Note: the PDK is modified. The flow below ran on ASAP7 with modified .lib files, in which the cells' delays, pin capacitances and power were randomly rescaled. The results are therefore not those of the original ASAP7. The other PDK files (.lef, .gds, wire RC) are unchanged.

`config.mk`:
```
export PLATFORM = asap7
export DESIGN_NAME = ov7670_sccb_config
export DESIGN_NICKNAME = d
export VERILOG_FILES = /design/src/rtl/ov7670_pkg.sv /design/src/rtl/ov7670_reg_rom.sv /design/src/rtl/ov7670_sccb_config.sv
export SDC_FILE = /design/constraint.sdc
export NUM_CORES = 1
export LEC_CHECK = 0
export BUFFER_PORTS_ARGS = -buffer_cell BUFx2_ASAP7_75t_R
export CAP_MARGIN = 10
export CORE_UTILIZATION = 50
export CORNER = WC
export CTS_BUF_LIST = BUFx2_ASAP7_75t_R BUFx4_ASAP7_75t_R BUFx8_ASAP7_75t_R
export CTS_CLUSTER_SIZE = 30
export DETAILED_ROUTE_END_ITERATION = 10
export PLACE_DENSITY = 0.72
export SLEW_MARGIN = 40
export SYNTH_ARGS = -nofsm -noshare
export SYNTH_HDL_FRONTEND = slang
export SYNTH_SLANG_ARGS = --single-unit
export WC_NLDM_LIB_FILES = /design/modified/asap7sc7p5t_AO_RVT_SS_nldm_211120.lib /design/modified/asap7sc7p5t_INVBUF_RVT_SS_nldm_220122.lib /design/modified/asap7sc7p5t_OA_RVT_SS_nldm_211120.lib /design/modified/asap7sc7p5t_SIMPLE_RVT_SS_nldm_211120.lib /design/modified/asap7sc7p5t_SEQ_RVT_SS_nldm_220123.lib
```
`constraint.sdc`:
```
# times in ps, capacitances in fF
create_clock -name CLOCK_50 -period 690 [get_ports CLOCK_50]
set_clock_uncertainty 10 [all_clocks]
set_input_delay 34.5 -clock CLOCK_50 [delete_from_list [all_inputs] [get_ports CLOCK_50]]
set_output_delay 34.5 -clock CLOCK_50 [all_outputs]
set_load 1 [all_outputs]
```
`src/rtl/ov7670_pkg.sv`:
```
// Shared constants for the OV7670 SCCB configuration block: table markers, FSM
// encoding, device address and the named sensor registers used by the ROM.
package ov7670_pkg;

    localparam logic [15:0] SCCB_END    = 16'hFFFF;
    localparam logic [15:0] SCCB_DELAY  = 16'hFFF0;
    localparam logic [7:0]  OV_DEV_ADDR = 8'h42;

    localparam logic [7:0] REG_CLKRC = 8'h11;
    localparam logic [7:0] REG_COM7  = 8'h12;
    localparam logic [7:0] REG_COM15 = 8'h40;

    typedef enum logic [3:0] {
        ST_IDLE    = 4'd0,
        ST_STARTUP = 4'd1,
        ST_FETCH   = 4'd2,
        ST_START   = 4'd3,
        ST_BITS    = 4'd4,
        ST_STOP    = 4'd5,
        ST_GAP     = 4'd6,
        ST_DELAY   = 4'd7,
        ST_DONE    = 4'd8
    } sccb_state_e;

    // Bit positions (MSB-first count) that carry the SCCB don't-care/ACK slot
    function automatic logic is_ack_slot(input logic [4:0] bit_idx);
        return (bit_idx == 5'd8) || (bit_idx == 5'd17) || (bit_idx == 5'd26);
    endfunction

endpackage

```
`src/rtl/ov7670_reg_rom.sv`:
```
// Combinational register table. ROM_SEL=0 is the production table; ROM_SEL=1
// is a filler table without an end marker. Index 255 is always the end marker.
module ov7670_reg_rom
    import ov7670_pkg::*;
#(
    parameter int ROM_SEL = 0
) (
    input  logic [7:0]  index_i,
    output logic [15:0] entry_o
);

    // Table lookup
    always_comb begin
        entry_o = SCCB_END;
        if (index_i == 8'hFF) begin
            entry_o = SCCB_END;
        end else if (ROM_SEL != 0) begin
            entry_o = 16'h0101;
        end else begin
            case (index_i)
                8'd0:    entry_o = {REG_COM7, 8'h80};
                8'd1:    entry_o = SCCB_DELAY;
                8'd2:    entry_o = {REG_COM7, 8'h04};
                8'd3:    entry_o = {REG_COM15, 8'hD0};
                8'd4:    entry_o = {REG_CLKRC, 8'h80};
                default: entry_o = SCCB_END;
            endcase
        end
    end

endmodule

```
`src/rtl/ov7670_sccb_config.sv`:
```
// Walks the OV7670 register table and issues one 3-phase SCCB write per entry,
// with timed pauses on delay markers. Bus outputs are registered.
module ov7670_sccb_config
    import ov7670_pkg::*;
#(
    parameter int          CLK_FREQ       = 50000000,
    parameter int          SCCB_FREQ      = 100000,
    parameter logic [7:0]  DEV_ADDR       = OV_DEV_ADDR,
    parameter int          STARTUP_CYCLES = 50000,
    parameter int          DELAY_CYCLES   = 500000,
    parameter int          GAP_TICKS      = 4,
    parameter int          ROM_SEL        = 0
) (
    input  logic       CLOCK_50,
    input  logic       reset,
    input  logic       start,
    output logic       sioc,
    output logic       siod_out,
    output logic       siod_oe,
    output logic       busy,
    output logic       done,
    output logic [7:0] reg_index
);

    localparam int Q  = CLK_FREQ / (4 * SCCB_FREQ);
    localparam int QW = (Q > 1) ? $clog2(Q) : 1;

    sccb_state_e  state_q, state_d;
    logic [QW-1:0] tick_cnt_q, tick_cnt_d;
    logic [7:0]   step_q, step_d;
    logic [4:0]   bit_q, bit_d;
    logic [26:0]  shreg_q, shreg_d;
    logic [31:0]  cyc_q, cyc_d;
    logic [7:0]   idx_q, idx_d;
    logic         busy_q, busy_d;
    logic         done_q, done_d;
    logic         sioc_q, sioc_d;
    logic         siod_q, siod_d;
    logic         oe_q, oe_d;

    logic [15:0]  entry_s;
    logic [7:0]   idx_inc_s;
    logic         tick_s;

    ov7670_reg_rom #(.ROM_SEL(ROM_SEL)) u_rom (
        .index_i (idx_q),
        .entry_o (entry_s)
    );

    assign tick_s    = (state_q != ST_IDLE) && (state_q != ST_DONE) && (tick_cnt_q == '0);
    assign idx_inc_s = (idx_q == 8'hFF) ? idx_q : idx_q + 8'd1;

    // Next-state and table-walk control
    always_comb begin
        state_d = state_q;
        step_d  = step_q;
        bit_d   = bit_q;
        shreg_d = shreg_q;
        cyc_d   = cyc_q;
        idx_d   = idx_q;
        busy_d  = busy_q;
        done_d  = done_q;
        case (state_q)
            ST_IDLE, ST_DONE: begin
                if (start) begin
                    state_d = ST_STARTUP;
                    busy_d  = 1'b1;
                    done_d  = 1'b0;
                    idx_d   = 8'd0;
                    cyc_d   = 32'd0;
                end else begin
                    state_d = state_q;
                end
            end
            ST_STARTUP: begin
                if (cyc_q == 32'(STARTUP_CYCLES - 1)) begin
                    state_d = ST_FETCH;
                    cyc_d   = 32'd0;
                end else begin
                    cyc_d = cyc_q + 32'd1;
                end
            end
            ST_FETCH: begin
                if (entry_s == SCCB_END) begin
                    state_d = ST_DONE;
                    busy_d  = 1'b0;
                    done_d  = 1'b1;
                end else if (entry_s == SCCB_DELAY) begin
                    state_d = ST_DELAY;
                    cyc_d   = 32'd0;
                end else begin
                    // Slot bits are 1 so a released line and a driven slot look alike
                    shreg_d = {DEV_ADDR, 1'b1, entry_s[15:8], 1'b1, entry_s[7:0], 1'b1};
                    state_d = ST_START;
                    step_d  = 8'd0;
                end
            end
            ST_START: begin
                if (tick_s) begin
                    if (step_q == 8'd1) begin
                        state_d = ST_BITS;
                        step_d  = 8'd0;
                        bit_d   = 5'd0;
                    end else begin
                        step_d = step_q + 8'd1;
                    end
                end else begin
                    step_d = step_q;
                end
            end
            ST_BITS: begin
                if (tick_s) begin
                    if (step_q == 8'd3) begin
                        step_d  = 8'd0;
                        shreg_d = {shreg_q[25:0], 1'b1};
                        if (bit_q == 5'd26) begin
                            state_d = ST_STOP;
                        end else begin
                            bit_d = bit_q + 5'd1;
                        end
                    end else begin
                        step_d = step_q + 8'd1;
                    end
                end else begin
                    step_d = step_q;
                end
            end
            ST_STOP: begin
                if (tick_s) begin
                    if (step_q == 8'd2) begin
                        state_d = ST_GAP;
                        step_d  = 8'd0;
                    end else begin
                        step_d = step_q + 8'd1;
                    end
                end else begin
                    step_d = step_q;
                end
            end
            ST_GAP: begin
                if (tick_s) begin
                    if (step_q == 8'(GAP_TICKS - 1)) begin
                        state_d = ST_FETCH;
                        step_d  = 8'd0;
                        idx_d   = idx_inc_s;
                    end else begin
                        step_d = step_q + 8'd1;
                    end
                end else begin
                    step_d = step_q;
                end
            end
            ST_DELAY: begin
                if (cyc_q == 32'(DELAY_CYCLES - 1)) begin
                    state_d = ST_FETCH;
                    cyc_d   = 32'd0;
                    idx_d   = idx_inc_s;
                end else begin
                    cyc_d = cyc_q + 32'd1;
                end
            end
            default: begin
                state_d = ST_IDLE;
            end
        endcase
    end

    // Quarter-bit tick counter; reloads on every state change
    always_comb begin
        tick_cnt_d = QW'(Q - 1);
        if ((state_q == ST_IDLE) || (state_q == ST_DONE)) begin
            tick_cnt_d = QW'(Q - 1);
        end else if ((state_d != state_q) || (tick_cnt_q == '0)) begin
            tick_cnt_d = QW'(Q - 1);
        end else begin
            tick_cnt_d = tick_cnt_q - QW'(1);
        end
    end

    // Bus levels for the current phase; SIOD only moves while SIOC is low
    always_comb begin
        sioc_d = 1'b1;
        siod_d = 1'b1;
        oe_d   = 1'b0;
        case (state_q)
            ST_START: begin
                oe_d   = 1'b1;
                siod_d = 1'b0;
                sioc_d = (step_q == 8'd0);
            end
            ST_BITS: begin
                sioc_d = (step_q[1:0] == 2'd1) || (step_q[1:0] == 2'd2);
                if (is_ack_slot(bit_q)) begin
                    oe_d   = 1'b0;
                    siod_d = 1'b1;
                end else begin
                    oe_d   = 1'b1;
                    siod_d = shreg_q[26];
                end
            end
            ST_STOP: begin
                siod_d = 1'b0;
                oe_d   = (step_q != 8'd2);
                sioc_d = (step_q != 8'd0);
            end
            default: begin
                sioc_d = 1'b1;
                siod_d = 1'b1;
                oe_d   = 1'b0;
            end
        endcase
    end

    // State, counters and registered outputs
    always_ff @(posedge CLOCK_50) begin
        if (reset) begin
            state_q    <= ST_IDLE;
            tick_cnt_q <= '0;
            step_q     <= 8'd0;
            bit_q      <= 5'd0;
            shreg_q    <= 27'd0;
            cyc_q      <= 32'd0;
            idx_q      <= 8'd0;
            busy_q     <= 1'b0;
            done_q     <= 1'b0;
            sioc_q     <= 1'b1;
            siod_q     <= 1'b1;
            oe_q       <= 1'b0;
        end else begin
            state_q    <= state_d;
            tick_cnt_q <= tick_cnt_d;
            step_q     <= step_d;
            bit_q      <= bit_d;
            shreg_q    <= shreg_d;
            cyc_q      <= cyc_d;
            idx_q      <= idx_d;
            busy_q     <= busy_d;
            done_q     <= done_d;
            sioc_q     <= sioc_d;
            siod_q     <= siod_d;
            oe_q       <= oe_d;
        end
    end

    assign sioc      = sioc_q;
    assign siod_out  = siod_q;
    assign siod_oe   = oe_q;
    assign busy      = busy_q;
    assign done      = done_q;
    assign reg_index = idx_q;

endmodule

```
`asap7_excerpts/config.mk`:
```
# Excerpt of asap7/config.mk
# A value set with ?= is a default, which the design's own settings replace.
export DONT_USE_CELLS          = *x1p*_ASAP7* *xp*_ASAP7*
export DONT_USE_CELLS          += SDF* ICG*
export MIN_ROUTING_LAYER       ?= M2
export MIN_CLK_ROUTING_LAYER   ?= M4
export MAX_ROUTING_LAYER       ?= M7
```
`asap7_excerpts/tech.lef`:
```
# Excerpt of asap7/lef/asap7_tech_1x_201209.lef
LAYER M1
  TYPE ROUTING ;
  DIRECTION VERTICAL ;
  PITCH 0.036 ;
  WIDTH 0.018 ;
END M1
LAYER M2
  TYPE ROUTING ;
  DIRECTION HORIZONTAL ;
  WIDTH 0.018 ;
  PITCH 0.045 0.036 ;
END M2
LAYER M3
  TYPE ROUTING ;
  DIRECTION VERTICAL ;
  PITCH 0.036 ;
  WIDTH 0.018 ;
END M3
LAYER M4
  TYPE ROUTING ;
  DIRECTION HORIZONTAL ;
  PITCH 0.048 ;
  WIDTH 0.024 ;
END M4
LAYER M5
  TYPE ROUTING ;
  DIRECTION VERTICAL ;
  PITCH 0.048 ;
  WIDTH 0.024 ;
END M5
LAYER M6
  TYPE ROUTING ;
  DIRECTION HORIZONTAL ;
  PITCH 0.064 ;
  WIDTH 0.032 ;
END M6
LAYER M7
  TYPE ROUTING ;
  DIRECTION VERTICAL ;
  PITCH 0.064 ;
  WIDTH 0.032 ;
  TYPE ROUTING ;
  DIRECTION VERTICAL ;
END M7
# Excerpt of asap7/lef/asap7sc7p5t_28_R_1x_220121a.lef
SITE asap7sc7p5t
  CLASS CORE ;
  SIZE 0.054 BY 0.270 ;
END asap7sc7p5t
```
`asap7_excerpts/setRC.tcl`:
```
# Excerpt of asap7/setRC.tcl
# kohm/um and fF/um, for estimates until the routed wires are extracted.
set_layer_rc -layer M2 -resistance 4.62311E-02 -capacitance 1.84542E-01
set_layer_rc -layer M3 -resistance 3.63251E-02 -capacitance 1.53955E-01
set_layer_rc -layer M4 -resistance 2.03083E-02 -capacitance 1.89434E-01
set_layer_rc -layer M5 -resistance 1.93005E-02 -capacitance 1.71593E-01
set_layer_rc -layer M6 -resistance 1.18619E-02 -capacitance 1.76146E-01
set_layer_rc -layer M7 -resistance 1.25311E-02 -capacitance 1.47030E-01
set_wire_rc -signal -resistance 3.23151E-02 -capacitance 1.73323E-01
set_wire_rc -clock -resistance 5.13971E-02 -capacitance 1.44549E-01
```
`asap7_excerpts/modified/cells.lib`:
```
/* modified .lib: these are not the original PDK's values */
/* An excerpt, not the whole library; the values are the modified ones that the flow read. It holds,
   for a selection of cell families, the type with the most instances after synthesis of the first
   run. It also covers part of the worst setup path after synthesis of the first run. Delay tables
   are given for some arcs of that path, cut to the rows and columns near its slews and loads. Where
   several tables fit an arc's edges, the slowest sets its delay; tables that set no delay on this
   path are left out. The other tables are samples, cut to their first index points. All files have
   the units and conditions of the first. Other cells, attributes and tables are omitted. */
/* /design/modified/asap7sc7p5t_AO_RVT_SS_nldm_211120.lib (modified) */
library (asap7sc7p5t_AO_RVT_SS_nldm_211120) {
  delay_model : table_lookup;
  capacitive_load_unit (1,ff);
  leakage_power_unit : "1pW";
  time_unit : "1ps";
  voltage_unit : "1V";
  nom_voltage : 0.63;
  lu_table_template (delay_template_7x7_x1) {
    variable_1 : input_net_transition;
    variable_2 : total_output_net_capacitance;
  }
  cell (AOI21x1_ASAP7_75t_R) {
    area : 0.11664;
    leakage_power () {
      value : 3527.1;
    }
    pin (Y) {
      direction : output;
      function : "(!A1 * !B) + (!A2 * !B)";
      timing () {
        related_pin : "A1";
        timing_sense : negative_unate;
        timing_type : combinational;
        cell_rise (delay_template_7x7_x1) {
          index_1 ("5, 10, 20");
          index_2 ("0.36, 0.72");
          values ( \
            "8.55159, 10.2969", \
            "9.39571, 11.1537", \
            "10.9932, 12.8371" \
          );
        }
      }
    }
    pin (A1) {
      direction : input;
      capacitance : 1.36917;
      rise_capacitance : 1.35768;
      fall_capacitance : 1.36917;
    }
    pin (A2) {
      direction : input;
      capacitance : 1.17752;
      rise_capacitance : 1.17752;
      fall_capacitance : 1.17453;
    }
    pin (B) {
      direction : input;
      capacitance : 1.41825;
      rise_capacitance : 1.41825;
      fall_capacitance : 1.41544;
    }
  }
}
/* /design/modified/asap7sc7p5t_INVBUF_RVT_SS_nldm_220122.lib (modified) */
library (asap7sc7p5t_INVBUF_RVT_SS_nldm_211120) {
  lu_table_template (delay_template_7x7_x1) {
    variable_1 : input_net_transition;
    variable_2 : total_output_net_capacitance;
  }
  cell (BUFx2_ASAP7_75t_R) {
    area : 0.0729;
    leakage_power () {
      value : 3092.88;
    }
    pin (Y) {
      direction : output;
      function : "A";
    }
    pin (A) {
      direction : input;
      capacitance : 0.460915;
      rise_capacitance : 0.460915;
      fall_capacitance : 0.460801;
    }
  }
  cell (BUFx6f_ASAP7_75t_R) {
    area : 0.1458;
    pin (Y) {
      direction : output;
      function : "A";
      timing () {
        related_pin : "A";
        timing_sense : positive_unate;
        timing_type : combinational;
        cell_fall (delay_template_7x7_x1) {
          index_1 ("20, 40");
          index_2 ("2.88, 5.76, 11.52, 23.04");
          values ( \
            "20.1657, 22.5347, 26.4867, 33.4833", \
            "24.9822, 27.3673, 31.2985, 38.2702" \
          );
        }
      }
    }
    pin (A) {
      direction : input;
      capacitance : 1.01851;
      rise_capacitance : 1.01851;
      fall_capacitance : 1.0174;
    }
  }
  cell (INVx1_ASAP7_75t_R) {
    area : 0.04374;
    leakage_power () {
      value : 1180.95;
    }
    pin (Y) {
      direction : output;
      function : "!A";
      timing () {
        related_pin : "A";
        timing_sense : negative_unate;
        timing_type : combinational;
        cell_rise (delay_template_7x7_x1) {
          index_1 ("5, 10");
          index_2 ("0.72, 1.44, 2.88");
          values ( \
            "9.43923, 13.8921, 22.6848", \
            "11.1202, 15.6038, 24.4065" \
          );
        }
      }
    }
    pin (A) {
      direction : input;
      capacitance : 0.665581;
      rise_capacitance : 0.665581;
      fall_capacitance : 0.664829;
    }
  }
}
/* /design/modified/asap7sc7p5t_OA_RVT_SS_nldm_211120.lib (modified) */
library (asap7sc7p5t_OA_RVT_SS_nldm_211120) {
  lu_table_template (delay_template_7x7_x1) {
    variable_1 : input_net_transition;
    variable_2 : total_output_net_capacitance;
  }
  power_lut_template (power_template_7x7_x1) {
    variable_1 : input_transition_time;
    variable_2 : total_output_net_capacitance;
  }
  cell (OA21x2_ASAP7_75t_R) {
    area : 0.10206;
    leakage_power () {
      value : 4292.57;
    }
    pin (Y) {
      direction : output;
      function : "(A1 * B) + (A2 * B)";
      timing () {
        related_pin : "A1";
        timing_sense : positive_unate;
        timing_type : combinational;
        cell_rise (delay_template_7x7_x1) {
          index_1 ("5, 10, 20");
          index_2 ("1.44, 2.88");
          values ( \
            "18.1184, 21.5997", \
            "19.037, 22.5232", \
            "21.1084, 24.5779" \
          );
        }
      }
      internal_power () {
        related_pin : "B";
        when : "(!A1 * A2)";
        rise_power (power_template_7x7_x1) {
          index_1 ("5, 10, 20");
          index_2 ("1.44, 2.88");
          values ( \
            "0.104617, 0.109213", \
            "0.103153, 0.107587", \
            "0.100681, 0.104696" \
          );
        }
      }
    }
    pin (A1) {
      direction : input;
      capacitance : 0.492485;
      rise_capacitance : 0.487998;
      fall_capacitance : 0.492485;
    }
    pin (A2) {
      direction : input;
      capacitance : 0.521207;
      rise_capacitance : 0.521207;
      fall_capacitance : 0.520459;
    }
    pin (B) {
      direction : input;
      capacitance : 0.510344;
      rise_capacitance : 0.510344;
      fall_capacitance : 0.504525;
    }
  }
}
/* /design/modified/asap7sc7p5t_SIMPLE_RVT_SS_nldm_211120.lib (modified) */
library (asap7sc7p5t_SIMPLE_RVT_SS_nldm_211120) {
  lu_table_template (delay_template_7x7_x1) {
    variable_1 : input_net_transition;
    variable_2 : total_output_net_capacitance;
  }
  power_lut_template (power_template_7x7_x1) {
    variable_1 : input_transition_time;
    variable_2 : total_output_net_capacitance;
  }
  cell (AND3x1_ASAP7_75t_R) {
    area : 0.08748;
    leakage_power () {
      value : 2894.98;
    }
    pin (Y) {
      direction : output;
      function : "(A * B * C)";
      internal_power () {
        related_pin : "C";
        rise_power (power_template_7x7_x1) {
          index_1 ("5, 10");
          index_2 ("0.72, 1.44, 2.88");
          values ( \
            "0.0710785, 0.0737198, 0.0764357", \
            "0.0693822, 0.0719648, 0.0746779" \
          );
        }
      }
    }
    pin (A) {
      direction : input;
      capacitance : 0.619995;
      rise_capacitance : 0.618162;
      fall_capacitance : 0.619995;
    }
    pin (B) {
      direction : input;
      capacitance : 0.57758;
      rise_capacitance : 0.57758;
      fall_capacitance : 0.567242;
    }
    pin (C) {
      direction : input;
      capacitance : 0.576688;
      rise_capacitance : 0.576688;
      fall_capacitance : 0.564351;
    }
  }
  cell (AND5x2_ASAP7_75t_R) {
    area : 0.2916;
    pin (Y) {
      direction : output;
      function : "(A * B * C * D * E)";
      timing () {
        related_pin : "D";
        timing_sense : positive_unate;
        timing_type : combinational;
        cell_rise (delay_template_7x7_x1) {
          index_1 ("20, 40, 80");
          index_2 ("5.76, 11.52");
          values ( \
            "80.9257, 102.607", \
            "85.4429, 107.174", \
            "92.8289, 114.575" \
          );
        }
      }
    }
    pin (A) {
      direction : input;
      capacitance : 1.05182;
      rise_capacitance : 1.0489;
      fall_capacitance : 1.05182;
    }
    pin (B) {
      direction : input;
      capacitance : 1.00017;
      rise_capacitance : 1.00017;
      fall_capacitance : 0.965277;
    }
    pin (C) {
      direction : input;
      capacitance : 1.03092;
      rise_capacitance : 1.03092;
      fall_capacitance : 0.995307;
    }
    pin (D) {
      direction : input;
      capacitance : 0.996643;
      rise_capacitance : 0.996643;
      fall_capacitance : 0.952771;
    }
    pin (E) {
      direction : input;
      capacitance : 0.980919;
      rise_capacitance : 0.980919;
      fall_capacitance : 0.93812;
    }
  }
  cell (NAND2x1_ASAP7_75t_R) {
    area : 0.08748;
    leakage_power () {
      value : 1478.86;
    }
    pin (Y) {
      direction : output;
      function : "(!A) + (!B)";
      timing () {
        related_pin : "A";
        timing_sense : negative_unate;
        timing_type : combinational;
        cell_rise (delay_template_7x7_x1) {
          index_1 ("5, 10, 20");
          index_2 ("0.72, 1.44, 2.88");
          values ( \
            "10.5673, 13.9181, 20.4784", \
            "11.7281, 15.1076, 21.6952", \
            "14.2255, 17.5846, 24.1723" \
          );
        }
      }
    }
    pin (A) {
      direction : input;
      capacitance : 0.998891;
      rise_capacitance : 0.998891;
      fall_capacitance : 0.963814;
    }
    pin (B) {
      direction : input;
      capacitance : 0.9984;
      rise_capacitance : 0.9983;
      fall_capacitance : 0.9984;
    }
  }
  cell (NOR2x1_ASAP7_75t_R) {
    area : 0.08748;
    leakage_power () {
      value : 1758.29;
    }
    pin (Y) {
      direction : output;
      function : "(!A * !B)";
      timing () {
        related_pin : "B";
        timing_sense : negative_unate;
        timing_type : combinational;
        cell_fall (delay_template_7x7_x1) {
          index_1 ("10, 20, 40, 80");
          index_2 ("0.72, 1.44, 2.88, 5.76");
          values ( \
            "6.76048, 8.88835, 12.9652, 20.9486", \
            "8.8118, 10.9902, 15.0527, 23.091", \
            "11.7407, 14.707, 19.3399, 27.3862", \
            "15.8995, 20.0758, 26.4336, 36.1383" \
          );
        }
      }
    }
    pin (A) {
      direction : input;
      capacitance : 1.06243;
      rise_capacitance : 1.03179;
      fall_capacitance : 1.06243;
    }
    pin (B) {
      direction : input;
      capacitance : 1.07989;
      rise_capacitance : 1.07989;
      fall_capacitance : 1.07794;
    }
  }
  cell (OR3x1_ASAP7_75t_R) {
    area : 0.08748;
    leakage_power () {
      value : 1574.28;
    }
    pin (Y) {
      direction : output;
      function : "(A) + (B) + (C)";
      timing () {
        related_pin : "A";
        timing_sense : positive_unate;
        timing_type : combinational;
        cell_fall (delay_template_7x7_x1) {
          index_1 ("20, 40, 80");
          index_2 ("0.72, 1.44, 2.88");
          values ( \
            "41.9299, 47.2891, 56.0388", \
            "47.3073, 52.6333, 61.3881", \
            "56.4417, 62.2167, 71.1697" \
          );
        }
      }
    }
    pin (A) {
      direction : input;
      capacitance : 0.587622;
      rise_capacitance : 0.587622;
      fall_capacitance : 0.58683;
    }
    pin (B) {
      direction : input;
      capacitance : 0.546666;
      rise_capacitance : 0.539611;
      fall_capacitance : 0.546666;
    }
    pin (C) {
      direction : input;
      capacitance : 0.547224;
      rise_capacitance : 0.537664;
      fall_capacitance : 0.547224;
    }
  }
  cell (XNOR2x2_ASAP7_75t_R) {
    area : 0.16038;
    leakage_power () {
      value : 4985.54;
    }
    pin (Y) {
      direction : output;
      function : "(A * B) + (!A * !B)";
    }
    pin (A) {
      direction : input;
      capacitance : 0.80295;
      rise_capacitance : 0.802226;
      fall_capacitance : 0.80295;
    }
    pin (B) {
      direction : input;
      capacitance : 0.764324;
      rise_capacitance : 0.764324;
      fall_capacitance : 0.688547;
    }
  }
  cell (XOR2x2_ASAP7_75t_R) {
    area : 0.16038;
    pin (Y) {
      direction : output;
      function : "(A * !B) + (!A * B)";
      timing () {
        related_pin : "B";
        timing_sense : negative_unate;
        timing_type : combinational;
        when : "A";
        cell_rise (delay_template_7x7_x1) {
          index_1 ("10, 20");
          index_2 ("1.44, 2.88");
          values ( \
            "54.2404, 60.7565", \
            "58.088, 64.6095" \
          );
        }
      }
    }
    pin (A) {
      direction : input;
      capacitance : 0.754057;
      rise_capacitance : 0.697321;
      fall_capacitance : 0.754057;
    }
    pin (B) {
      direction : input;
      capacitance : 0.802029;
      rise_capacitance : 0.802029;
      fall_capacitance : 0.794905;
    }
  }
}
/* /design/modified/asap7sc7p5t_SEQ_RVT_SS_nldm_220123.lib (modified) */
library (asap7sc7p5t_SEQ_RVT_SS_nldm_220123) {
  lu_table_template (delay_template_7x7) {
    variable_1 : input_net_transition;
    variable_2 : total_output_net_capacitance;
  }
  power_lut_template (passive_power_template_7x1) {
    variable_1 : input_transition_time;
  }
  cell (DFFHQNx1_ASAP7_75t_R) {
    area : 0.2916;
    leakage_power () {
      value : 5257.56;
    }
    pin (QN) {
      direction : output;
      function : "IQN";
      timing () {
        related_pin : "CLK";
        timing_sense : non_unate;
        timing_type : rising_edge;
        cell_rise (delay_template_7x7) {
          index_1 ("5, 10");
          index_2 ("2.88, 5.76");
          values ( \
            "68.566, 84.8217", \
            "69.958, 86.2107" \
          );
        }
      }
    }
    pin (CLK) {
      direction : input;
      capacitance : 0.522566;
      rise_capacitance : 0.522483;
      fall_capacitance : 0.522566;
      internal_power () {
        when : "(!D * !QN)";
        fall_power (passive_power_template_7x1) {
          index_1 ("5, 10, 20");
          values ( \
            "0.595719, 0.592943, 0.587535" \
          );
        }
      }
    }
    pin (D) {
      direction : input;
      capacitance : 0.613929;
      rise_capacitance : 0.613929;
      fall_capacitance : 0.606829;
    }
    ff (IQN,IQNN) {
      clocked_on : "CLK";
      next_state : "!D";
    }
  }
}
```
(results with the modified .lib)
== After elaboration in Yosys (flattened, before gate mapping) ==
Index checks and enable logic that the tools add are counted.

* Add/sub/neg operators: 5
* $mul: 0
* Divide/modulo/power cells: 0
* Order comparisons: 0
* Equal/unequal tests: 43
* Shifts and indexed selects: 0
* Muxes and demuxes: 62
* Bitwise gates (word level): 0
* Reduce and logical (&&, ||, !) cells: 29

{| class="wikitable"
|+ Operator list
! operator !! number
|-
| two-way mux 32 bit || 5
|-
| one-hot mux 32 bit (4 select lines) || 1
|-
| two-way mux 27 bit || 4
|-
| two-way mux 8 bit || 13
|-
| one-hot mux 16 bit (5 select lines) || 1
|-
| one-hot mux 27 bit (2 select lines) || 1
|-
| two-way mux 4 bit || 13
|-
| adder 32 x 1 -> 32 bit (second input constant) || 1
|-
| equality test 16 bit (second input constant) || 2
|-
| equality test 32 x 16 -> 1 bit (second input constant) || 1
|-
| equality test 32 x 19 -> 1 bit (second input constant) || 1
|-
| equality test 8 x 2 -> 1 bit (second input constant) || 4
|-
| one-hot mux 4 bit (8 select lines) || 1
|-
| one-hot mux 8 bit (4 select lines) || 1
|-
| inequality test 2 bit (second input constant) || 14
|-
| two-way mux 5 bit || 5
|-
| one-hot mux 8 bit (3 select lines) || 1
|-
| adder 8 x 1 -> 8 bit (second input constant) || 2
|-
| equality test 4 x 3 -> 1 bit (second input constant) || 4
|-
| equality test 8 x 1 -> 1 bit (second input constant) || 2
|-
| zero test 8 bit || 2
|-
| two-way mux 16 bit || 1
|-
| two-way mux 7 bit || 2
|-
| AND reduction 6 bit || 2
|-
| 33 further kinds || 55
|}

* Bits in registers: 96
* Latch bits: 0
* Bits in writable memories: 0
* Memory bits (read-only): 0
* Input bits: 3
* Output and inout bits: 13
* Memories kept: 0

== Logic depth before layout (Yosys ltp) ==
Gate-level depths: netlist of the first run.

* Depth after elaboration: 11
* Depth in mapped cells: 11

== Hierarchy ==
From an unflattened synthesis of the first run, not the netlist that was laid out.

* Cells, all modules: 642
* Area total of the unflattened synthesis: 81.240 um2

{| class="wikitable"
|+ Modules (own cells, without submodules)
! module !! instances !! cells an instance !! area each (um2) !! sequential area each (um2)
|-
| ov7670_sccb_config || 1 || 614 || 79.009 || 27.994
|-
| ov7670_reg_rom || 1 || 28 || 2.231 || 0.000
|}

== Worst setup path after synthesis of the first run ==
No wires, ideal clock.

* Kind: flip-flop to flip-flop
* Start: reg idx_q[5] (netlist: reg_index[5])
* End: reg cyc_q[22]
* Library setup time: 21.4 ps
* Arrival time: 461.3 ps
* Data required time: 658.6 ps
* Path slack: 197.3 ps
* Stages on the path, launching flop included: 10
* Period minus slack after synthesis: 492.7 ps
* Cell sequence: DFFHQNx1 AND5x2 AND4x2 NOR2x1 OR3x1 BUFx6f OR4x1 BUFx6f XOR2x2 AND2x4

* Cells in the longest elaborated chain, start to end: 6
* Elaborated cells on any way between the ends: 13

{| class="wikitable"
|+ Ends and longest elaborated chain
! item !! line !! text
|-
| from (decl) || ov7670_sccb_config.sv:34 || <nowiki>logic [7:0] idx_q, idx_d;</nowiki>
|-
| from (signal assigned) || ov7670_sccb_config.sv:236 || <nowiki>idx_q <= idx_d;</nowiki>
|-
| equality test 8 x 3 -> 1 bit, or another cell as far along || ov7670_reg_rom.sv:20 || <nowiki>case (index_i)</nowiki>
|-
| one-hot mux 16 bit (5 select lines) || ov7670_reg_rom.sv:20 ||
|-
| two-way mux 16 bit (*) || ov7670_reg_rom.sv:15 || <nowiki>if (index_i == 8'hFF) begin</nowiki>
|-
| equality test 16 bit, on equally long branches || ov7670_sccb_config.sv:88, ov7670_sccb_config.sv:84 ||
|-
| inequality test 2 bit (no source line) || - ||
|-
| AND reduction 4 bit (no source line) (*) || - ||
|-
| to (signal assigned) || ov7670_sccb_config.sv:235 || <nowiki>cyc_q <= cyc_d;</nowiki>
|-
| to (decl) || ov7670_sccb_config.sv:33 || <nowiki>logic [31:0] cyc_q, cyc_d;</nowiki>
|}

Every way passes the cells marked *; elsewhere a longest branch is shown, timed or not.
A chain may end at the register's enable or synchronous reset.

== Worst setup path after layout of the first run ==
* Start: reg state_q[0]
* End: reg cyc_q[22]

* Cells in the longest elaborated chain, start to end: 4
* Elaborated cells on any way between the ends: 12

{| class="wikitable"
|+ Ends and longest elaborated chain
! item !! line !! text
|-
| from (decl) || ov7670_sccb_config.sv:28 || <nowiki>sccb_state_e state_q, state_d;</nowiki>
|-
| from (signal assigned) || ov7670_sccb_config.sv:230 || <nowiki>state_q <= state_d;</nowiki>
|-
| equality test 4 bit or zero test 4 bit (tied branches) || ov7670_sccb_config.sv:63 || <nowiki>case (state_q)</nowiki>
|-
| OR reduction 2 bit || ov7670_sccb_config.sv:63 ||
|-
| nonzero test 4 bit (no source line) or inequality test 2 bit (tied branches) || - ||
|-
| AND reduction 4 bit (no source line) || - ||
|}

Parallel ways exist; a longest one is shown, timed or not.

== Cells and area after synthesis of the first run, for the excerpt's cell types ==
{| class="wikitable"
|+ Cells by type
! cell type !! number !! total area (um2)
|-
| DFFHQNx1 || 96 || 27.994
|-
| INVx1 || 46 || 2.012
|-
| BUFx2 || 44 || 3.208
|-
| AND3x1 || 42 || 3.674
|-
| OR3x1 || 40 || 3.499
|-
| OA21x2 || 37 || 3.776
|-
| NOR2x1 || 28 || 2.449
|-
| NAND2x1 || 27 || 2.362
|-
| AOI21x1 || 24 || 2.799
|-
| XNOR2x2 || 13 || 2.085
|-
| XOR2x2 || 9 || 1.443
|-
| AND5x2 || 2 || 0.583
|-
| BUFx6f || 2 || 0.292
|-
| types not in the excerpt (26) || 207 || 23.999
|-
| total || 617 || 80.175
|}

== Worst setup path after synthesis of the first run, arc by arc ==
No wires, ideal clock.

* Kind: flip-flop to flip-flop
* Launch clock arrival: 0.0 ps

{| class="wikitable"
|+ Arc by arc
! cell type !! pins !! edges !! input slew (ps) !! load (fF) !! cell delay (ps) !! arrival at the output (ps)
|-
| DFFHQNx1 || CLK to QN || rise to rise || 0.0 || 3.36 || 69.9 || 69.9
|-
| AND5x2 || D to Y || rise to rise || 50.2 || 2.74 || 75.9 || 145.8
|-
| AND4x2 || D to Y || rise to rise || 36.7 || 2.60 || 67.3 || 213.1
|-
| NOR2x1 || B to Y || rise to fall || 36.9 || 2.77 || 18.3 || 231.5
|-
| OR3x1 || A to Y || fall to fall || 23.5 || 1.02 || 45.1 || 276.6
|-
| BUFx6f || A to Y || fall to fall || 21.2 || 6.33 || 23.2 || 299.8
|-
| OR4x1 || B to Y || fall to fall || 12.6 || 1.02 || 55.8 || 355.6
|-
| BUFx6f || A to Y || fall to fall || 25.1 || 6.13 || 24.0 || 379.6
|-
| XOR2x2 || B to Y || fall to rise || 12.5 || 1.03 || 53.3 || 432.9
|-
| AND2x4 || B to Y || rise to rise || 19.1 || 0.61 || 28.4 || 461.3
|}

* Arrival time: 461.3 ps
* Data required time: 658.6 ps
* Path slack: 197.3 ps

(results with the modified .lib)
==> results.yml, run 1 <==
critical_path:
  cp-startpoint: "state_q[0]$_SDFF_PP0_"
  cp.required_ps: 732
  largest_fanout_on_the_critical_path: 12
  critPathLaunchType: "flip-flop"
  crit_path_end_kind: "flip-flop"
  cp_cell_sequence: "INVx1 -> OR3x1 -> NOR2x1 -> OR3x1 -> OR4x1 -> XOR2x2 -> AND2x4"
  crit_path_max_incr_delay_ps: 108
  critical_path.slowest_cell: "DFFHQNx1"
  criticalPathCategory: "flip-flop to flip-flop"
  critical_path.reg2reg.startpoint: "state_q[0]$_SDFF_PP0_"
  worst-endpoint-arrival_ps: 616
  crit_top_cell: "OR3x1"
synth:
  yosysTopAreaCellShare_pct: 34.92
  yosysWarningCount: 1
  dominantRegCellSynth: "DFFHQNx1"
  syn-cell-area_um2: 80.18
  synthDominantAreaCellType: "DFFHQNx1"
  yosysMostFrequentCell: "DFFHQNx1"
  mappedNetlistNets: 620
  top_cells_by_count_synth: "DFFHQNx1 (96), INVx1 (46), BUFx2 (44)"
  synth-seq-area-share_pct: 34.92
  postSynth.asyncResetShare_pct: 0
  yosys-top-cells-area: "DFFHQNx1 (35%), OA21x2 (4.7%), AND3x1 (4.6%)"
  synth_cell_types: 39
  syn-mean-instance-area_um2: 0.1299
  ys_seq_elements: 96
  synth_cells: 617
floorplan:
  die_height_um: 14.66
  core_area_um2: 156.9
  num_io_pins: 16
  die_width_um: 14.66
  row_count: 46
  initial_core_util_pct: 51.09
  overall_die_area_um2: 215.0
min_path:
  worst_hold_startpoint: "start"
  timing.hold.worst.class: "primary input to flip-flop"
cts:
  cts_resized: 0
  h_tree_depth: 3
  clock_insertion_delay_at_the_later_pin_of_the_skew_report_ps: 68
  tritoncts: "built"
  clock_sinks: 96
  path_clk_slew_ps: 34
  postCtsSetupBuffers: 0
  clock_path_buffers: 2
  clock_tree.root_cell: "BUFx4"
  tritoncts_buffers: 9
routing:
  detail_route.drc_violations: 0
  antenna_violating_nets_post_route: 0
  detail_route.wl_per_cell_um: 1.919
  drtIter0Drc: 102
  totalWireLength_um: 1349
  drtPass1Iterations: 5
  dr_total_vias: 5331
  vias_per_cell: 7.583
sta:
  totalNegativeSetupSlack_ps: 0
  max_slew.worst_pin.slew_ps: 150.5
  worst_slew_slack_as_a_fraction_of_its_limit_pct: 52.96
  finalHoldViolations: 0
  smallest_setup_slack_after_layout_ps: 116.3
  max_freq_ghz: 1.743
  finalMaxSlewViolations: 0
  period_share_pct: 83.14
  setup_violations: 0
  finalWorstPathRequiredPeriod_ps: 573.7
  timing.hold.ws_ps: 11.72
  unrepaired_setup_endpoints_after_global_routing: "no"
placed_design:
  pre_cts_setup_slack_ps: 121.1
  gp_congestion: 0.5638
  port-buffer-count: 15
  detailed_place_hpwl_um: 951.5
pwr:
  share_seq_of_total_power_pct: 65.2
  intPower_mw: 0.2029
  pd_cells_mw_per_mm2: 3204
  power_leakage_nw: 1885
  ir_drop_v: 0.001204
  clkPwrFrac_pct: 28.2
  combPwrFrac_pct: 6.5
  sw_frac_of_total_pct: 23.25
  switchingPower_mw: 0.06203
grt:
  largest_net_degree_at_the_start_of_global_routing: 39
  grt_pass1_vias: 4764
  globalRouteTotalUtil_pct: 7.840
  grt_pass1_wl_um: 2236
  grt_overflow_total: 0
layout:
  utilization_pct: 53.07
  final_nets: 609
  antennaDiodeCount: 0
  layout-area-overhead-vs-synth_pct: 3.874
  nFillCells: 781
  post_route_cells_drive_above_1_share_pct: 29.13
status:
  run_status: "finished clean"
flow_run:
  count_of_max_cap_constraint_violations: 0
## placed cells by master, fill, tap and decap left out, types with 5 or more instances in the layout
cell	n
NOR2x1	28
OR5x1	11
AND2x2	26
NAND3x1	8
AND3x1	42
DFFHQNx1	96
OA21x2	37
XNOR2x2	13
OR2x2	18
AO21x1	23
OAI21x1	18
BUFx2	17
AOI21x1	24
OA211x2	12
OA31x2	5
XOR2x2	9
AOI211x1	20
OR4x1	11
OR3x1	40
NAND2x1	27
INVx1	46
BUFx4	10
AND4x1	24
BUFx3	8
AO32x1	6
## layer usage
layer	global-route usage (%)	routed length (µm)
M2	18.96	578
M3	15.33	654
M4	2.029	95
M5	1.804	22
M6	0	0
M7	0	0
## power by group through the flow
stage	Combinational [mW]	Clock, mW	Sequential (mW)
finish	0.0174	0.0753	0.174
global route	0.0183	0.0806	0.174
detailed placement	0.0164	0	0.181
floorplan	0.0158	0	0.180
CTS	0.0166	0.0768	0.174
global placement	0.0163	0	0.181
## stage by stage
| stage | cells | power [mW] | cell area (µm²) |
|---|---|---|---|
| finish | 703 | 0.2668 | 83.28 |
| global route | 703 | 0.2729 | 83.28 |
| CTS | 700 | 0.2675 | 82.65 |
| detailed placement | 683 | 0.1973 | 81.01 |
| global placement | 681 | 0.1971 | 80.71 |
| floorplan | 617 | 0.1961 | 80.18 |
## worst max-delay path: cells and delay by family (launching register included)
kind / cells / cell delay, ps
buffers and inverters: 1 / 66
xor gates and xnor gates: 1 / 76
and+or+nand+nor: 5 / 296
DFF: 1 / 108
## layout make-up
class	count	area (µm²)	share of cell area, %
Multi-Input combinational cell	422	46.10	55.36
Sequential cell	96	27.99	33.61
Timing Repair Buffer	29	2.785	3.344
Tap cell	92	2.683	3.221
Inverter	48	2.143	2.574
Clock buffer	10	1.021	1.225
Clock inverter	6	0.5540	0.6653
## sequential cells by signal (all words and copies together) (netlist names)
| signal | flops |
|---|---|
| bit_q | 5 |
| cyc_q | 32 |
| siod_oe | 1 |
| done | 1 |
| sioc | 1 |
| shreg_q | 27 |
| busy | 1 |
| step_q | 8 |
| siod_out | 1 |
| tick_cnt_q | 7 |
| reg_index | 8 |
| state_q | 4 |
## path summary, 6_finish.rpt
kind                                  end  slack (ps)  depth (start not counted)
setup / recovery   cyc_q[22]$_SDFFE_PP0P_         116                          7
hold / removal      state_q[3]$_SDFF_PP0_          12                          4
setup reg to reg   cyc_q[22]$_SDFFE_PP0P_         116                          7
hold reg to reg   shreg_q[0]$_SDFFE_PP0P_          50                          1
## timing repair
action | 4_1_cts | 5_1_grt
hold endpoints to repair | 1 | 4
setup endpoints to repair | 0 | 0
hold buffers | 1 | 1
## logic make-up after synthesis
kind of cell	Yosys count	synth area share, %
xor+xnor	23	4.619
flops	96	34.92
simple gates	249	30.21
compound gates	150	22.68
buf+inv	99	7.583
(Power assumes the default switching activity.)
==> run 2: changes to the inputs <==
- PLACE_DENSITY: 0.72 -> 0.75
- clock period: 690 -> 490 ps (I/O delays scaled with it)
(results with the modified .lib)
==> run 2 against run 1 <==
Effect of this change:
- combinational power increased by 53%
- worst setup slack lost 110 ps
- count of clock-buffer cells in the layout unchanged
- largest power group unchanged
- worst hold slack worse by 10 ps
- maximum frequency increased by 19%
- die area unchanged
- largest cell class unchanged
==> results.yml, run 2 (synthesis results as in run 1) <==
sta:
  period_share_pct: 98.51
  setup_violations: 0
  finalMaxSlewViolations: 0
  finalHoldViolations: 0
  totalNegativeSetupSlack_ps: 0
  worst_slew_slack_as_a_fraction_of_its_limit_pct: 49.93
  timing.hold.ws_ps: 1.472
  finalWorstPathRequiredPeriod_ps: 482.7
  max_slew.worst_pin.slew_ps: 160.2
  max_freq_ghz: 2.072
  unrepaired_setup_endpoints_after_global_routing: "yes"
flow_run:
  count_of_max_cap_constraint_violations: 0
layout:
  layout-area-overhead-vs-synth_pct: 8.184
  final_cell_mix: "DFFHQNx1 (96), BUFx3 (51), INVx1 (46)"
  post_route_cells_drive_above_1_share_pct: 33.89
  final_nets: 653
  antennaDiodeCount: 0
  finalInstanceArea_um2: 86.74
  layout_top_registers: "cyc_q x32, shreg_q x27"
  layout.cells.most_common: "DFFHQNx1"
  regMostFlops: "cyc_q"
  number_of_flip_flops_in_the_largest_register: 32
placed_design:
  placement.cell_area_um2: 84.59
  gp_congestion: 0.5765
  detailed_place_hpwl_um: 1068
  port-buffer-count: 15
cts:
  clock_path_buffers: 2
  tritoncts: "built"
  path_clk_slew_ps: 36
  tritoncts_buffers: 9
  clock_tree.root_cell: "BUFx4"
  clock_sinks: 96
  cts_resized: 0
  h_tree_depth: 3
  clock_insertion_delay_at_the_later_pin_of_the_skew_report_ps: 68
routing:
  wl_m2_um: 604
  drtPass1Iterations: 4
  dr_total_vias: 5679
  m4_wirelength_um: 111
  antenna_violating_nets_post_route: 0
  drtIter0Drc: 155
  dr_wl_m3_um: 759
  detail_route.wl_per_cell_um: 2.004
  detail_route.drc_violations: 0
  totalWireLength_um: 1497
  vias_per_cell: 7.602
floorplan:
  die_width_um: 14.66
  row_count: 46
  num_io_pins: 16
  core_area_um2: 156.9
  initial_core_util_pct: 51.09
  die_height_um: 14.66
  overall_die_area_um2: 215.0
pwr:
  sw_frac_of_total_pct: 23.69
  switchingPower_mw: 0.08956
  clkPwrFrac_pct: 28.4
  ir_drop_v: 0.001605
  share_seq_of_total_power_pct: 64.6
  pd_cells_mw_per_mm2: 4358
  combPwrFrac_pct: 7.0
  intPower_mw: 0.2864
  power_leakage_nw: 2034
min_path:
  timing.hold.worst.class: "primary input to flip-flop"
critical_path:
  largest_fanout_on_the_critical_path: 5
  critPathLaunchType: "flip-flop"
  cp.required_ps: 531
  criticalPathCategory: "flip-flop to flip-flop"
  crit_path_end_kind: "flip-flop"
  worst-endpoint-arrival_ps: 524
grt:
  largest_net_degree_at_the_start_of_global_routing: 33
  grt_overflow_total: 0
  globalRouteTotalUtil_pct: 8.607
  grt_pass1_wl_um: 2433
  grt_pass1_vias: 5222
status:
  run_status: "finished clean"
## run 2: cell count changes in the layout (fill, tap and decap cells not counted), sizes merged
cell,change
BUF,+43
OA21,+1
## run 2: critical path: stages, from the launching register on
cell,delay [ps]
DFFHQNx1,69
AND5x2,74
AND4x2,69
NOR2x1,21
OR3x1,60
BUFx3,27
OR4x1,51
XOR2x2,55
AND2x2,30
## run 2: what timing repair did
item                       CTS  global route
setup endpoints to repair    0            24
hold endpoints to repair     6             0
setup buffers                0             2
hold buffers                 4             0
## run 2: routing by layer
| metal | up-vias | share of wire [%] | GRT usage [%] |
|---|---|---|---|
| M7 | - | 0 | 0 |
| M3 | 250 | 51 | 17.45 |
| M4 | 22 | 7.4 | 2.047 |
| M1 | 2239 | - | - |
| M5 | 0 | 1.5 | 1.746 |
| M6 | 0 | 0 | 0 |
| M2 | 3168 | 40 | 20.44 |
## run 2: worst paths after layout
kind                                   from  slack, ps                 endpoint  cells after the start
setup / recovery  reg_index[7]$_SDFFE_PP0P_          7   cyc_q[25]$_SDFFE_PP0P_                      8
setup reg to reg  reg_index[7]$_SDFFE_PP0P_          7   cyc_q[25]$_SDFFE_PP0P_                      8
hold / removal                        reset          1    bit_q[3]$_SDFFE_PP0P_                      4
hold reg to reg     shreg_q[0]$_SDFFE_PP0P_         50  shreg_q[0]$_SDFFE_PP0P_                      1
## run 2: area by class of cell
cell class	instances	area (µm²)
clock buffer	10	1.021
clock inverter	6	0.5540
fill	765	70.20
inverter	48	2.143
multi-input combinational	423	46.20
sequential	96	27.99
tap	92	2.683
timing repair buffer	72	6.138
## run 2: power by group through the flow
stage               Combinational (mW)  Clock, mW  Sequential, mW
global placement                0.0251          0           0.254
detailed placement              0.0254          0           0.254
finish                          0.0266      0.107           0.244
floorplan                       0.0216          0           0.254
global route                    0.0276      0.113           0.244
CTS                             0.0260      0.108           0.244
## run 2: stage by stage
step	power, mW	utilization, %	worst slack (ps)	std cells
after floorplan	0.2754	-	-0.2681	617
after global placement	0.2789	53.90	14.56	724
after detailed placement	0.2792	53.90	9.681	724
after CTS	0.3785	55.09	3.160	744
after global routing	0.3852	55.27	-1.882	747
final	0.3780	55.27	7.278	747
==> run 3: changes to the inputs <==
==> constraint.sdc (replaced) <==
# times in ps, capacitances in fF
create_clock -name CLOCK_50 -period 490 [get_ports CLOCK_50]
set_clock_uncertainty 10 [all_clocks]
set_input_delay 73.5 -clock CLOCK_50 [delete_from_list [all_inputs] [get_ports CLOCK_50]]
set_output_delay 73.5 -clock CLOCK_50 [all_outputs]
set_load 1 [all_outputs]
(results with the modified .lib)
==> run 3 against run 2 <==
Effect of this change:
- worst setup slack improved by 4.8 ps
- final cell count decreased by 0.40%
- core utilization increased by 0.12 points
- die area unchanged
- sequential power about the same
- flip-flop and latch count unchanged
- total power about the same
- non-clock buffer count decreased by 3
==> results.yml, run 3 (synthesis results as in run 1) <==
critical_path:
  critical_path.reg2reg.startpoint: "cyc_q[16]$_SDFFE_PP0P_"
  criticalPathCategory: "flip-flop to flip-flop"
  setup.reg_to_reg.worst_slack_ps: 12
  cp.required_ps: 531
  worstReg2RegEnd: "reg_index[7]$_SDFFE_PP0P_"
  crit_path_end_kind: "flip-flop"
  largest_fanout_on_the_critical_path: 8
  worst-r2r-cell-count: 7
  worst-endpoint-arrival_ps: 519
  critPathLaunchType: "flip-flop"
cts:
  tritoncts: "built"
  cts_resized: 0
  path_clk_slew_ps: 36
  clock_path_buffers: 2
  clock_sinks: 96
  postCtsSetupBuffers: 0
  hold_buffers: 0
  clock_tree.root_cell: "BUFx4"
  clock_insertion_delay_at_the_later_pin_of_the_skew_report_ps: 68
  tritoncts_buffers: 9
  h_tree_depth: 3
floorplan:
  core_area_um2: 156.9
  die_height_um: 14.66
  overall_die_area_um2: 215.0
  row_count: 46
  die_width_um: 14.66
  initial_core_util_pct: 51.09
  num_io_pins: 16
sta:
  worst_slew_slack_as_a_fraction_of_its_limit_pct: 52.18
  max_slew.worst_pin.slew_ps: 153.0
  finalWorstPathRequiredPeriod_ps: 477.9
  unrepaired_setup_endpoints_after_global_routing: "no"
  period_share_pct: 97.53
  smallest_setup_slack_after_layout_ps: 12.10
  setup_violations: 0
  finalMaxSlewViolations: 0
  finalHoldViolations: 0
  max_freq_ghz: 2.092
min_path:
  worst_hold_path.num_cells: 2
  timing.hold.worst.class: "primary input to flip-flop"
  worst_hold_startpoint: "reset"
  capture_endpoint_of_the_worst_hold_path: "bit_q[1]$_SDFFE_PP0P_"
routing:
  vias_per_cell: 7.577
  detail_route.drc_violations: 0
  drtIter0Drc: 198
  detail_route.wl_per_cell_um: 1.944
  dr_total_vias: 5637
  drtPass1Iterations: 4
  totalWireLength_um: 1446
  antenna_violating_nets_post_route: 0
layout:
  regMostFlops: "cyc_q"
  layout_top_registers: "cyc_q x32, shreg_q x27"
  layout-area-overhead-vs-synth_pct: 8.420
  finalInstanceArea_um2: 86.93
  number_of_flip_flops_in_the_largest_register: 32
  final_nets: 650
  nFillCells: 753
  antennaDiodeCount: 0
  final_cell_mix: "DFFHQNx1 (95), BUFx3 (53), INVx1 (46)"
  layout.cells.most_common: "DFFHQNx1"
  post_route_cells_drive_above_1_share_pct: 33.90
grt:
  grt_pass1_vias: 5128
  grt_overflow_total: 0
  largest_net_degree_at_the_start_of_global_routing: 33
  grt_pass1_wl_um: 2392
  globalRouteTotalUtil_pct: 8.431
pwr:
  report.power.total_mw: 0.3783
  power_leakage_nw: 2030
  ir_drop_v: 0.001900
  pd_cells_mw_per_mm2: 4352
placed_design:
  placement.cell_area_um2: 84.80
  gp_congestion: 0.5729
  detailed_place_hpwl_um: 1050
  port-buffer-count: 15
  pre_cts_setup_slack_ps: 7.168
flow_run:
  count_of_max_cap_constraint_violations: 0
status:
  run_status: "finished clean"
run 3: changes by cell type in the layout (fill, tap and decap cells not counted), sizes merged:
cell,change
BUF,-4
CKINVDC,+2
INV,-1
run 3: metal layers:
| layer | share of wire (%) | global-route usage, % | wire, µm | up-vias |
|---|---|---|---|---|
| M1 | - | - | - | 2233 |
| M2 | 41 | 20.50 | 590 | 3123 |
| M3 | 50 | 16.69 | 718 | 261 |
| M4 | 8.1 | 2.382 | 117 | 20 |
| M5 | 1.3 | 1.358 | 19 | 0 |
| M6 | 0 | 0 | 0 | 0 |
| M7 | 0 | 0 | 0 | - |
run 3: worst max path at each step:
| stage | startpoint | to | slack [ps] |
|---|---|---|---|
| finish | cyc_q[16]$_SDFFE_PP0P_ | reg_index[7]$_SDFFE_PP0P_ | 12 |
| global route | reg_index[6]$_SDFFE_PP0P_ | cyc_q[27]$_SDFFE_PP0P_ | 4 |
| CTS | cyc_q[16]$_SDFFE_PP0P_ | cyc_q[18]$_SDFFE_PP0P_ | 3 |
| detailed placement | cyc_q[16]$_SDFFE_PP0P_ | cyc_q[29]$_SDFFE_PP0P_ | 7 |
| global placement | cyc_q[16]$_SDFFE_PP0P_ | cyc_q[28]$_SDFFE_PP0P_ | 13 |
| floorplan | reg_index[7]$_SDFFE_PP0P_ | cyc_q[22]$_SDFFE_PP0P_ | -0.3 |
run 3: per-stage QoR:
stage	hold WS (ps)	instances	setup TNS, ps	util (%)
4_1_cts	27.96	743	0	55.30
2_1_floorplan	48.44	617	-0.2681	-
5_1_grt	26.71	744	0	55.39
6_report	27.75	744	0	55.39
3_5_place_dp	50.89	727	0	54.03
3_3_place_gp	49.96	727	0	54.03
run 3: report_power, final:
group / internal, mW / switching [mW] / total [mW]
registers: 0.242 / 0.00155 / 0.244
clock network: 0.0329 / 0.0754 / 0.108
logic: 0.00903 / 0.0150 / 0.0256
run 3: layout make-up:
cell class / count / area, µm² / share of cell area, %
clock buffer: 9 / 0.9185 / 1.057
clock inverter: 7 / 1.079 / 1.241
inverter: 48 / 2.143 / 2.466
multi-input combinational: 423 / 46.22 / 53.17
sequential: 96 / 28.01 / 32.22
tap: 92 / 2.683 / 3.086
timing repair buffer: 69 / 5.876 / 6.759
run 3: worst max-delay path, stage by stage, from the launching register on:
cell and delay (ps):
DFFHQNx1 65, OR2x2 42, OR5x1 71, OR5x1 85, AND2x2 51, OR3x1 81, OAI21x1 17, AND3x1 40
